===== config.mk =====
export PLATFORM = asap7
export DESIGN_NAME = ram_arbiter
export DESIGN_NICKNAME = d
export VERILOG_FILES = /design/src/rtl/ram_arbiter_pkg.sv /design/src/rtl/ram_arbiter_arb_pick.sv /design/src/rtl/ram_arbiter.sv
export SDC_FILE = /design/constraint.sdc
export NUM_CORES = 1
export LEC_CHECK = 0
export BUFFER_PORTS_ARGS = -buffer_cell BUFx4_ASAP7_75t_R
export CAP_MARGIN = 20
export CORE_ASPECT_RATIO = 1.75
export CORE_MARGIN = 1
export CORE_UTILIZATION = 46
export CORNER = BC
export CTS_CLUSTER_SIZE = 40
export DETAILED_ROUTE_END_ITERATION = 8
export PLACE_DENSITY = 0.77
export SLEW_MARGIN = 20
export SYNTH_ARGS = -nofsm -noshare
export SYNTH_HDL_FRONTEND = slang
export SYNTH_HIERARCHICAL = 1
export SYNTH_MINIMUM_KEEP_SIZE = 0
export SYNTH_SLANG_ARGS = --single-unit

===== constraint.sdc =====
# times in ps, capacitances in fF
create_clock -name clk_i -period 300 [get_ports clk_i]
set_input_delay 60 -clock clk_i [delete_from_list [all_inputs] [get_ports clk_i]]
set_output_delay 60 -clock clk_i [all_outputs]
set_load 0.5 [all_outputs]

===== src/rtl/ram_arbiter_pkg.sv =====
// Shared types and constants for the two-port RAM arbiter.
// Round-robin arbitration is enabled by defining RAM_ARBITER_RR_EN.
package ram_arbiter_pkg;

    typedef enum logic [1:0] {
        IDLE,
        ACCESS,
        WAIT,
        RESP
    } state_e;

    localparam int AW_DEF     = 8;
    localparam int DW_DEF     = 8;
    localparam int RD_LAT_MIN = 1;
    localparam int RD_LAT_MAX = 3;

endpackage


===== src/rtl/ram_arbiter_arb_pick.sv =====
// Combinational winner select: one-hot grant plus valid.
// RAM_ARBITER_RR_EN: ties go to the port other than the last one granted.
module arb_pick
    import ram_arbiter_pkg::*;
(
    input  logic [1:0] req_i,
`ifdef RAM_ARBITER_RR_EN
    input  logic       last_i,
`endif
    output logic [1:0] gnt_o,
    output logic       valid_o
);

    always_comb begin
        gnt_o = req_i;
        if (req_i == 2'b11) begin
`ifdef RAM_ARBITER_RR_EN
            gnt_o = last_i ? 2'b01 : 2'b10;
`else
            gnt_o = 2'b01;
`endif
        end
    end

    assign valid_o = |req_i;

endmodule


===== src/rtl/ram_arbiter.sv =====
// Shares a single-port RAM between two requesters, one transaction at a time.
// RAM_ARBITER_RR_EN selects round-robin instead of fixed priority to port 0.
module ram_arbiter
    import ram_arbiter_pkg::*;
#(
    parameter int AW     = AW_DEF,
    parameter int DW     = DW_DEF,
    parameter int RD_LAT = 1
) (
    input  logic          clk_i,
    input  logic          rst_i,
    input  logic [1:0]    req_i,
    input  logic [1:0]    we_i,
    input  logic [AW-1:0] addr0_i,
    input  logic [AW-1:0] addr1_i,
    input  logic [DW-1:0] wdata0_i,
    input  logic [DW-1:0] wdata1_i,
    output logic [1:0]    gnt_o,
    output logic [1:0]    ack_o,
    output logic [DW-1:0] rdata_o,
    output logic          busy_o,
    output logic [AW-1:0] ram_addr_o,
    output logic [DW-1:0] ram_data_o,
    output logic          ram_rden_o,
    output logic          ram_wren_o,
    input  logic [DW-1:0] ram_q_i
);

    // Out-of-range latencies are clamped to the supported window.
    localparam int LAT_C = (RD_LAT < RD_LAT_MIN) ? RD_LAT_MIN :
                           (RD_LAT > RD_LAT_MAX) ? RD_LAT_MAX : RD_LAT;

    state_e        state_q;
    logic [1:0]    gnt_q;
    logic [1:0]    ack_q;
    logic          busy_q;
    logic          rden_q;
    logic          wren_q;
    logic          we_q;
    logic [1:0]    cnt_q;
    logic [AW-1:0] addr_q;
    logic [DW-1:0] data_q;
    logic [DW-1:0] rdata_q;

    logic [1:0]    pick_gnt;
    logic          pick_valid;
    logic [AW-1:0] addr_d;
    logic [DW-1:0] data_d;
    logic          we_d;

`ifdef RAM_ARBITER_RR_EN
    logic last_q;
`endif

    arb_pick u_arb_pick (
        .req_i   (req_i),
`ifdef RAM_ARBITER_RR_EN
        .last_i  (last_q),
`endif
        .gnt_o   (pick_gnt),
        .valid_o (pick_valid)
    );

    assign addr_d = pick_gnt[1] ? addr1_i  : addr0_i;
    assign data_d = pick_gnt[1] ? wdata1_i : wdata0_i;
    assign we_d   = pick_gnt[1] ? we_i[1]  : we_i[0];

    always_ff @(posedge clk_i) begin
        if (rst_i) begin
            state_q <= IDLE;
            gnt_q   <= '0;
            ack_q   <= '0;
            busy_q  <= 1'b0;
            rden_q  <= 1'b0;
            wren_q  <= 1'b0;
            we_q    <= 1'b0;
            cnt_q   <= '0;
            addr_q  <= '0;
            data_q  <= '0;
            rdata_q <= '0;
`ifdef RAM_ARBITER_RR_EN
            last_q  <= 1'b1;
`endif
        end else begin
            ack_q  <= '0;
            rden_q <= 1'b0;
            wren_q <= 1'b0;
            case (state_q)
                IDLE: begin
                    if (pick_valid) begin
                        state_q <= ACCESS;
                        gnt_q   <= pick_gnt;
                        busy_q  <= 1'b1;
                        addr_q  <= addr_d;
                        data_q  <= data_d;
                        we_q    <= we_d;
                        rden_q  <= ~we_d;
                        wren_q  <= we_d;
`ifdef RAM_ARBITER_RR_EN
                        last_q  <= pick_gnt[1];
`endif
                    end
                end
                ACCESS: begin
                    if (we_q) begin
                        state_q <= RESP;
                        ack_q   <= gnt_q;
                    end else begin
                        state_q <= WAIT;
                        cnt_q   <= 2'(LAT_C - 1);
                    end
                end
                WAIT: begin
                    if (cnt_q == 2'd0) begin
                        rdata_q <= ram_q_i;
                        state_q <= RESP;
                        ack_q   <= gnt_q;
                    end else begin
                        cnt_q <= cnt_q - 2'd1;
                    end
                end
                RESP: begin
                    state_q <= IDLE;
                    gnt_q   <= '0;
                    busy_q  <= 1'b0;
                end
                default: state_q <= IDLE;
            endcase
        end
    end

    assign gnt_o      = gnt_q;
    assign ack_o      = ack_q;
    assign busy_o     = busy_q;
    assign rdata_o    = rdata_q;
    assign ram_addr_o = addr_q;
    assign ram_data_o = data_q;
    assign ram_rden_o = rden_q;
    assign ram_wren_o = wren_q;

endmodule

==> results.py, run 1 <==
metrics = {
    "global_routing": {
        "grt_max_degree": 20,
        "grt_pass1_wl_um": 787,
        "grt_use_total_pct": 6.97,
        "grt.overflow.total": 0,
        "grt_pass1_vias": 1849,
    },
    "clock_network": {
        "cts_made_buffers": 5,
        "h-tree-depth": 2,
        "hold_buffers": 0,
        "post_cts.resized_instances": 0,
        "cts.sinks": 36,
        "cts_tree": "built",
        "clk_path_buf_depth": 2,
        "cts_setup_buffers": 0,
        "cts_root_buf": "BUFx2",
        "clkSlewWorstSetupHoldPaths_ps": 22,
        "clock_latency_ps": 37,
    },
    "drt": {
        "drt_wl_total_um": 462,
        "dr_wl_m3_um": 218,
        "drtAntennaViolNets": 0,
        "post_drt_wl_per_cell_um": 1.42,
        "first_iter_violations": 22,
        "vias": 1780,
        "drc": 0,
        "m2_length_um": 162,
        "vias_per_cell": 5.48,
        "dr.pass1.iters": 2,
        "wl_m4_um": 37,
    },
    "place": {
        "numPortBuffers": 76,
        "gp_congestion": 0.514,
        "dpl-instance-area_um2": 32.2,
        "dp.cells": 317,
        "dp_hpwl_um": 381,
        "post-place-ws_ps": 103,
    },
    "die": {
        "ioPinCount": 77,
        "dieArea_um2": 85.0,
        "rows": 34,
        "core_region_area_um2": 49.1,
        "die_x_um": 7.41,
        "die_h_um": 11.5,
        "initial_core_util_pct": 48.0,
    },
    "status": {
        "status": "complete, no violations",
    },
    "sta": {
        "final-setup-viol-count": 0,
        "worstMarginPinSlew_ps": 74.7,
        "fin_skew_ps": 2.61,
        "fin_crit_sh_pct": 57.6,
        "slew_headroom_pct": 76.6,
        "finalHoldViolCount": 0,
        "fmax_mhz": 5790,
        "setup_tns_ps": 0,
        "rsz0062_at_grt": "no",
        "slew_viol_final": 0,
        "fin_crit_ps": 173,
        "layout_setup_ws_ps": 127,
    },
    "setup_path": {
        "path_buf_inv": 0,
        "crit_fanout": 10,
        "cp_slowest_stage_delay_ps": 63,
        "critPathCaptureType": "flop",
        "worstPathRequired_ps": 331,
        "arrival_ps": 204,
        "crit_path_top_delay_cell": "DFFHQNx1",
        "path_cells": "AND3x1, NAND2x2, AO21x2, NOR2x1",
        "critical-path-top-delay-family": "simple AND/OR/NAND/NOR gates",
        "r2r_cells": 4,
        "start_kind": "flop",
        "crit_cells": 4,
        "worstSetupPathType": "flop to flop",
    },
    "min_path": {
        "whs_path_depth": 1,
        "hp-class": "flop to flop",
    },
    "logic_synthesis": {
        "syn_inst": 184,
        "synth_fp_nets": 230,
        "synth_seq_cells": 36,
        "synthTopCellsByArea": "DFFHQNx1 45%, AO21x1 10%, AND2x2 7.8%, AO22x1 7.8%, INVx1 7.1%",
        "ys_warn_count": 33,
        "yosysSeqAreaShare_pct": 44.6,
        "synthDistinctLibCells": 27,
        "syn_area_per_cell_um2": 0.128,
        "synth_largest_area_cell": "DFFHQNx1",
        "synth_area_um2": 23.6,
        "synth_top_cell_area_share_pct": 44.6,
    },
    "power": {
        "p_leak_nw": 20.3,
        "pwr-share-clk_pct": 19.5,
        "combPwrFrac_pct": 32.7,
        "ir_drop_mv": 7.93,
        "pwr-share-seq_pct": 47.8,
        "p_switching_mw": 0.129,
        "power.density_nw_per_um2": 14900,
        "internal_power_mw": 0.361,
        "power.share.switching_pct": 26.4,
    },
    "layout": {
        "drive_gt1_share_pct": 50.2,
        "area_growth_pct": 39.3,
        "final_util_pct": 66.9,
        "num_antenna_cells": 0,
        "stdcell_area_um2": 32.8,
        "final_nets": 302,
        "fin_cells": 325,
        "nFillCells": 280,
    },
    "job": {
        "max-cap-violations": 0,
    },
}
==> synth_stat cells <==
master    instances
NAND2x2           1
AND3x1            3
AO21x1           27
OR2x2             1
OR4x1             1
AND2x4            3
AO22x1           14
BUFx6f            3
OA21x2            1
BUFx2             4
INVx2             2
OR3x1             1
AND3x4            1
AO22x2            2
BUFx3             3
XOR2x2            1
NOR2x2            1
OA211x2          10
NOR2x1            3
BUFx4f            1
AO21x2            1
AOI211x1          1
AND2x2           21
DFFHQNx1         36
AO32x1            2
NAND2x1           2
INVx1            38
==> layout make-up <==
class                           instances  area (µm²)  area share [%]
Timing Repair Buffer                   76        7.76            23.6
Clock buffer                            8       0.627            1.91
Sequential cell                        36        10.5            32.0
Multi-Input combinational cell         97        10.2            31.0
Tap cell                               68        1.98            6.04
Inverter                               40        1.78            5.42
==> logic make-up after synthesis <==
logic type                Yosys count  share of synthesized area, %
DFF                                36                          44.6
xor gates and xnor gates            1                         0.681
and+or+nand+nor                    38                          15.9
buffers and inverters              51                          12.3
AOI/OAI and AO/OA                  58                          26.6
==> metal layers <==
metal | track usage (%) | up-vias | share of wire, %
M1 | - | 740 | -
M2 | 13.0 | 879 | 35
M3 | 13.7 | 118 | 47
M4 | 2.84 | 43 | 8.0
M5 | 4.58 | 0 | 9.5
M6 | 0 | 0 | 0
M7 | 0 | - | 0
==> state kept, by name (all words and copies together), names as in the netlist, 2 cells and up <==
register and cells:
ram_data_o 8, state_q 2, ram_addr_o 8, rdata_o 8
cnt_q 2, ack_o 2, gnt_o 2
==> worst paths after layout <==
check,start,to,slack (ps)
setup / recovery,state_q[0]$_SDFFE_PP0P_,ack_o[1]$_SDFF_PP0_,127
hold / removal,gnt_o[1]$_SDFFE_PP0P_,ack_o[1]$_SDFF_PP0_,36
setup reg to reg,state_q[0]$_SDFFE_PP0P_,ack_o[1]$_SDFF_PP0_,127
hold reg to reg,gnt_o[1]$_SDFFE_PP0P_,ack_o[1]$_SDFF_PP0_,36
==> power by group through the flow <==
stage,sequential (mW),clock (mW),combinational (mW)
floorplan,0.236,0,0.111
global placement,0.242,0,0.161
detailed placement,0.242,0,0.161
CTS,0.235,0.0978,0.162
global route,0.236,0.102,0.168
finish,0.234,0.0955,0.160
==> through the flow <==
step | power, mW | hold slack (ps)
global placement | 0.402 | 37.0
detailed placement | 0.403 | 37.3
CTS | 0.494 | 35.8
global route | 0.506 | 38.1
floorplan | 0.347 | 35.7
finish | 0.490 | 35.8
==> layout by cell type, fill, tap and decap left out, drive strengths merged <==
master,Yosys,final
AO32,2,2
OA211,10,10
INV,40,40
OA21,1,1
NAND2,3,3
AND3,4,4
AO21,28,28
XOR2,1,1
AOI211,1,1
AO22,16,16
BUF,11,84
AND2,24,24
NOR2,4,4
OR3,1,1
OR4,1,1
DFFHQN,36,36
OR2,1,1
(Power assumes the default switching activity.)
==> run 2: changes to the inputs <==
Settings changed: CORE_UTILIZATION 46 to 44.
Clock period 300 ps to 150 ps, I/O delays scaled along.
==> run 2 against run 1 <==
  * Sequential cell count did not move
  * Global-route usage fell by 0.14 points
  * Die area rose by 3.5%
  * Worst setup slack got worse by 120 ps
  * Clock skew rose by 0.35 ps
  * Critical path type unchanged
  * Largest cell class unchanged
==> results.py, run 2 (synthesis gave the netlist of run 1 again) <==
metrics = {
    "status": {
        "status": "complete, no violations",
    },
    "layout": {
        "area_growth_pct": 44.6,
        "nFillCells": 282,
        "num_antenna_cells": 0,
        "mostFrequentLayoutCells": "76 x BUFx4, 38 x INVx1, 36 x DFFHQNx1",
        "layout_commonest_cell": "BUFx4",
        "stdcell_area_um2": 34.1,
        "fin_cells": 337,
        "drive_gt1_share_pct": 52.1,
        "final_nets": 313,
    },
    "clock_network": {
        "hold_buffers": 0,
        "cts_tree": "built",
        "cts_made_buffers": 5,
        "cts.sinks": 36,
        "cts_root_buf": "BUFx2",
        "clk_path_buf_depth": 2,
        "clock_latency_ps": 37,
        "post_cts.resized_instances": 0,
        "clkSlewWorstSetupHoldPaths_ps": 24,
        "h-tree-depth": 2,
        "cts_setup_buffers": 0,
    },
    "die": {
        "rows": 35,
        "die_x_um": 7.53,
        "core_region_area_um2": 51.5,
        "ioPinCount": 77,
        "initial_core_util_pct": 45.7,
        "die_h_um": 11.7,
        "dieArea_um2": 88.0,
    },
    "global_routing": {
        "grt_max_degree": 20,
        "grt_use_total_pct": 6.83,
        "grt.overflow.total": 0,
        "grt_pass1_vias": 1897,
        "grt_pass1_wl_um": 772,
    },
    "setup_path": {
        "critical-path-top-delay-family": "flip-flops",
        "worstSetupPathType": "flop to flop",
        "path_buf_inv": 1,
        "start_kind": "flop",
        "worstPathRequired_ps": 181,
        "path_cells": "AND3x1, BUFx3, AO21x1, OA211x2",
        "crit_fanout": 9,
        "cp_slowest_stage_delay_ps": 54,
        "arrival_ps": 175,
        "crit_path_top_delay_cell": "DFFHQNx1",
        "critPathCaptureType": "flop",
    },
    "min_path": {
        "hp-class": "primary input to flop",
    },
    "drt": {
        "post_drt_wl_per_cell_um": 1.39,
        "vias_per_cell": 5.35,
        "drc": 0,
        "m2_length_um": 153,
        "first_iter_violations": 13,
        "drtAntennaViolNets": 0,
        "dr.pass1.iters": 2,
        "dr_wl_m3_um": 228,
        "drt_wl_total_um": 468,
        "wl_m4_um": 45,
        "topRoutingLayerUsed": "M5",
        "vias": 1804,
    },
    "power": {
        "power.density_nw_per_um2": 30200,
        "p_leak_nw": 21.6,
        "ir_drop_mv": 12.8,
        "power_mw": 1.03,
    },
    "place": {
        "numPortBuffers": 76,
        "dpl-instance-area_um2": 33.4,
        "gp_congestion": 0.513,
        "dp_hpwl_um": 393,
        "dp.cells": 330,
    },
    "sta": {
        "finalHoldViolCount": 0,
        "worstMarginPinSlew_ps": 62.8,
        "slew_viol_final": 0,
        "final-setup-viol-count": 0,
        "fin_crit_ps": 144,
        "fmax_mhz": 6930,
        "rsz0062_at_grt": "no",
        "fin_skew_ps": 2.96,
        "slew_headroom_pct": 80.4,
        "fin_crit_sh_pct": 96.3,
    },
    "job": {
        "max-cap-violations": 0,
    },
}
==> run 2: worst paths after layout <==
kind	cells past startpoint	from	to	slack [ps]
max reg2reg	4	state_q[0]$_SDFFE_PP0P_	rdata_o[7]$_SDFFE_PP0P_	6
min reg2reg	1	gnt_o[0]$_SDFFE_PP0P_	ack_o[0]$_SDFF_PP0_	37
max	4	state_q[0]$_SDFFE_PP0P_	rdata_o[7]$_SDFFE_PP0P_	6
min	2	req_i[0]	gnt_o[0]$_SDFFE_PP0P_	13
==> run 2: area by class of cell <==
cell class	instances	area, µm²	share of cell area, %
Sequential cell	36	10.5	30.8
Multi-Input combinational cell	97	10.2	29.9
Clock buffer	7	0.671	1.97
Timing Repair Buffer	87	8.89	26.1
Inverter	40	1.78	5.22
Tap cell	70	2.04	5.99
==> run 2: through the flow <==
| step | utilization (%) | setup slack, ps | setup TNS, ps | hold slack, ps |
|---|---|---|---|---|
| floorplan | - | 6.02 | 0 | 34.1 |
| global placement | 64.8 | -1.61 | -1.61 | 36.2 |
| detailed placement | 64.8 | -3.16 | -3.16 | 36.6 |
| CTS | 66.1 | 4.84 | 0 | 12.2 |
| global route | 66.1 | 1.10 | 0 | 10.8 |
| finish | 66.1 | 5.62 | 0 | 12.8 |
==> run 2: routing by layer <==
metal	track usage, %	up-vias
M7	0	-
M1	-	761
M4	3.44	44
M2	11.5	895
M3	14.3	104
M5	4.23	0
M6	0	0
==> run 2: where the power goes <==
group | internal, mW | total [mW] | switching (mW)
Sequential | 0.442 | 0.461 | 0.0192
Clock | 0.0983 | 0.214 | 0.116
Combinational | 0.222 | 0.352 | 0.130
==> run 3: changes to the inputs <==
Settings changed: CORE_UTILIZATION 44 to 46.
Clock period 150 ps to 164 ps, I/O delays scaled along.
==> run 3 against run 2 <==
  * Via count fell by 1.3%
  * Highest routed layer unchanged
  * Combinational power down 12%
  * Sequential power is 8.2% lower
  * Hold slack improved by 1.1 ps
  * Clock skew increased by 0.19 ps
  * First-iteration DRC count is 77% higher
  * Non-clock buffer count down 4
  * Maximum frequency down 4.0%
  * Total power decreased by 10%
  * Register-to-register slack gained 8 ps
  * Worst setup slack better by 8.0 ps
  * Largest power group unchanged
  * Sequential cell count stayed put
  * Largest cell class unchanged
==> results.py, run 3 (synthesis gave the netlist of run 1 again) <==
metrics = {
    "sta": {
        "fin_crit_ps": 150,
        "final-setup-viol-count": 0,
        "holdWs_ps": 14.0,
        "worstMarginPinSlew_ps": 41.1,
        "finalHoldViolCount": 0,
        "fmax_mhz": 6650,
        "setup_tns_ps": 0,
        "fin_skew_ps": 3.15,
        "slew_headroom_pct": 87.2,
        "slew_viol_final": 0,
        "rsz0062_at_grt": "no",
        "fin_crit_sh_pct": 91.7,
    },
    "layout": {
        "drive_gt1_share_pct": 51.5,
        "mostFrequentLayoutCells": "76 x BUFx4, 38 x INVx1, 36 x DFFHQNx1",
        "num_antenna_cells": 0,
        "layout_commonest_cell": "BUFx4",
        "nFillCells": 261,
        "final_nets": 309,
        "area_growth_pct": 42.1,
        "stdcell_area_um2": 33.5,
    },
    "setup_path": {
        "r2r-start": "state_q[0]$_SDFFE_PP0P_",
        "rr_endpoint": "we_q$_SDFFE_PP0P_",
        "critPathCaptureType": "flop",
        "r2r_cells": 5,
        "crit_fanout": 19,
        "r2r_slack_ps": 14,
        "worstSetupPathType": "flop to flop",
        "worstPathRequired_ps": 197,
        "arrival_ps": 184,
        "start_kind": "flop",
    },
    "global_routing": {
        "grt.overflow.total": 0,
        "grt_use_total_pct": 7.08,
        "grt_max_degree": 20,
        "grt_pass1_vias": 1886,
        "grt_pass1_wl_um": 791,
    },
    "drt": {
        "post_drt_wl_per_cell_um": 1.41,
        "dr.pass1.iters": 2,
        "vias_per_cell": 5.36,
        "dr_wl_m3_um": 227,
        "vias": 1781,
        "drtAntennaViolNets": 0,
        "first_iter_violations": 23,
        "wl_m4_um": 52,
        "drc": 0,
        "topRoutingLayerUsed": "M5",
        "m2_length_um": 154,
        "drt_wl_total_um": 469,
    },
    "clock_network": {
        "clk_path_buf_depth": 2,
        "cts_setup_buffers": 0,
        "cts_root_buf": "BUFx2",
        "clkSlewWorstSetupHoldPaths_ps": 26,
        "hold_buffers": 0,
        "cts_tree": "built",
        "post_cts.resized_instances": 0,
        "cts_made_buffers": 5,
        "cts.sinks": 36,
        "h-tree-depth": 2,
        "clock_latency_ps": 39,
    },
    "place": {
        "gp_congestion": 0.506,
        "numPortBuffers": 76,
        "dpl-instance-area_um2": 32.8,
        "dp_hpwl_um": 384,
    },
    "die": {
        "core_region_area_um2": 49.1,
        "die_h_um": 11.5,
        "dieArea_um2": 85.0,
        "ioPinCount": 77,
        "initial_core_util_pct": 48.0,
        "rows": 34,
        "die_x_um": 7.41,
    },
    "min_path": {
        "hp-class": "primary input to flop",
        "whs_path_depth": 3,
        "min_from": "rst_i",
        "min_to": "cnt_q[1]$_SDFFE_PP0P_",
    },
    "power": {
        "p_leak_nw": 21.0,
        "ir_drop_mv": 11.4,
        "power.density_nw_per_um2": 27500,
    },
    "status": {
        "status": "complete, no violations",
    },
    "job": {
        "max-cap-violations": 0,
    },
}
## run 3: layer usage
metal / vias up / global-route usage, %
M6: 0 / 0
M4: 45 / 4.30
M1: 754 / -
M3: 113 / 14.3
M7: - / 0
M2: 869 / 12.1
M5: 0 / 3.97
## run 3: worst max-delay path: stages, from the launching register on
cell and delay (ps):
DFFHQNx1 46, BUFx3 22, AND3x4 25, AND2x4 23
AND2x4 16, AO21x1 11
## run 3: stage by stage
step                setup WS [ps]  total power [mW]  utilization (%)  cells
finish                       13.6             0.921             68.2    332
global route                 8.67             0.950             68.2    332
CTS                          14.2             0.926             68.2    332
detailed placement           7.39             0.750             66.8    324
global placement             9.55             0.748             66.8    324
floorplan                    18.9             0.635                -    184
## run 3: worst max path at each step
| stage | start | to | slack [ps] |
|---|---|---|---|
| 2_1_floorplan | req_i[0] | ram_addr_o[3]$_SDFFE_PP0P_ | 19 |
| 3_3_place_gp | req_i[0] | we_q$_SDFFE_PP0P_ | 10 |
| 3_5_place_dp | req_i[0] | we_q$_SDFFE_PP0P_ | 7 |
| 4_1_cts | state_q[0]$_SDFFE_PP0P_ | we_q$_SDFFE_PP0P_ | 14 |
| 5_1_grt | state_q[0]$_SDFFE_PP0P_ | we_q$_SDFFE_PP0P_ | 9 |
| 6_report | state_q[0]$_SDFFE_PP0P_ | we_q$_SDFFE_PP0P_ | 14 |
## run 3: power breakdown
| group | internal (mW) | total (mW) | switching (mW) |
|---|---|---|---|
| clock | 0.0737 | 0.187 | 0.113 |
| combinational | 0.195 | 0.311 | 0.116 |
| sequential | 0.405 | 0.423 | 0.0184 |
## run 3: final cells by class
cell class	instances	area (µm²)	share of cell area [%]
multi-input cells	97	10.2	30.4
clock buffers	7	0.598	1.79
well taps	68	1.98	5.92
repair buffers	83	8.37	25.0
inverters	40	1.78	5.31
flip-flops and latches	36	10.5	31.4
clock inverters	1	0.0729	0.218
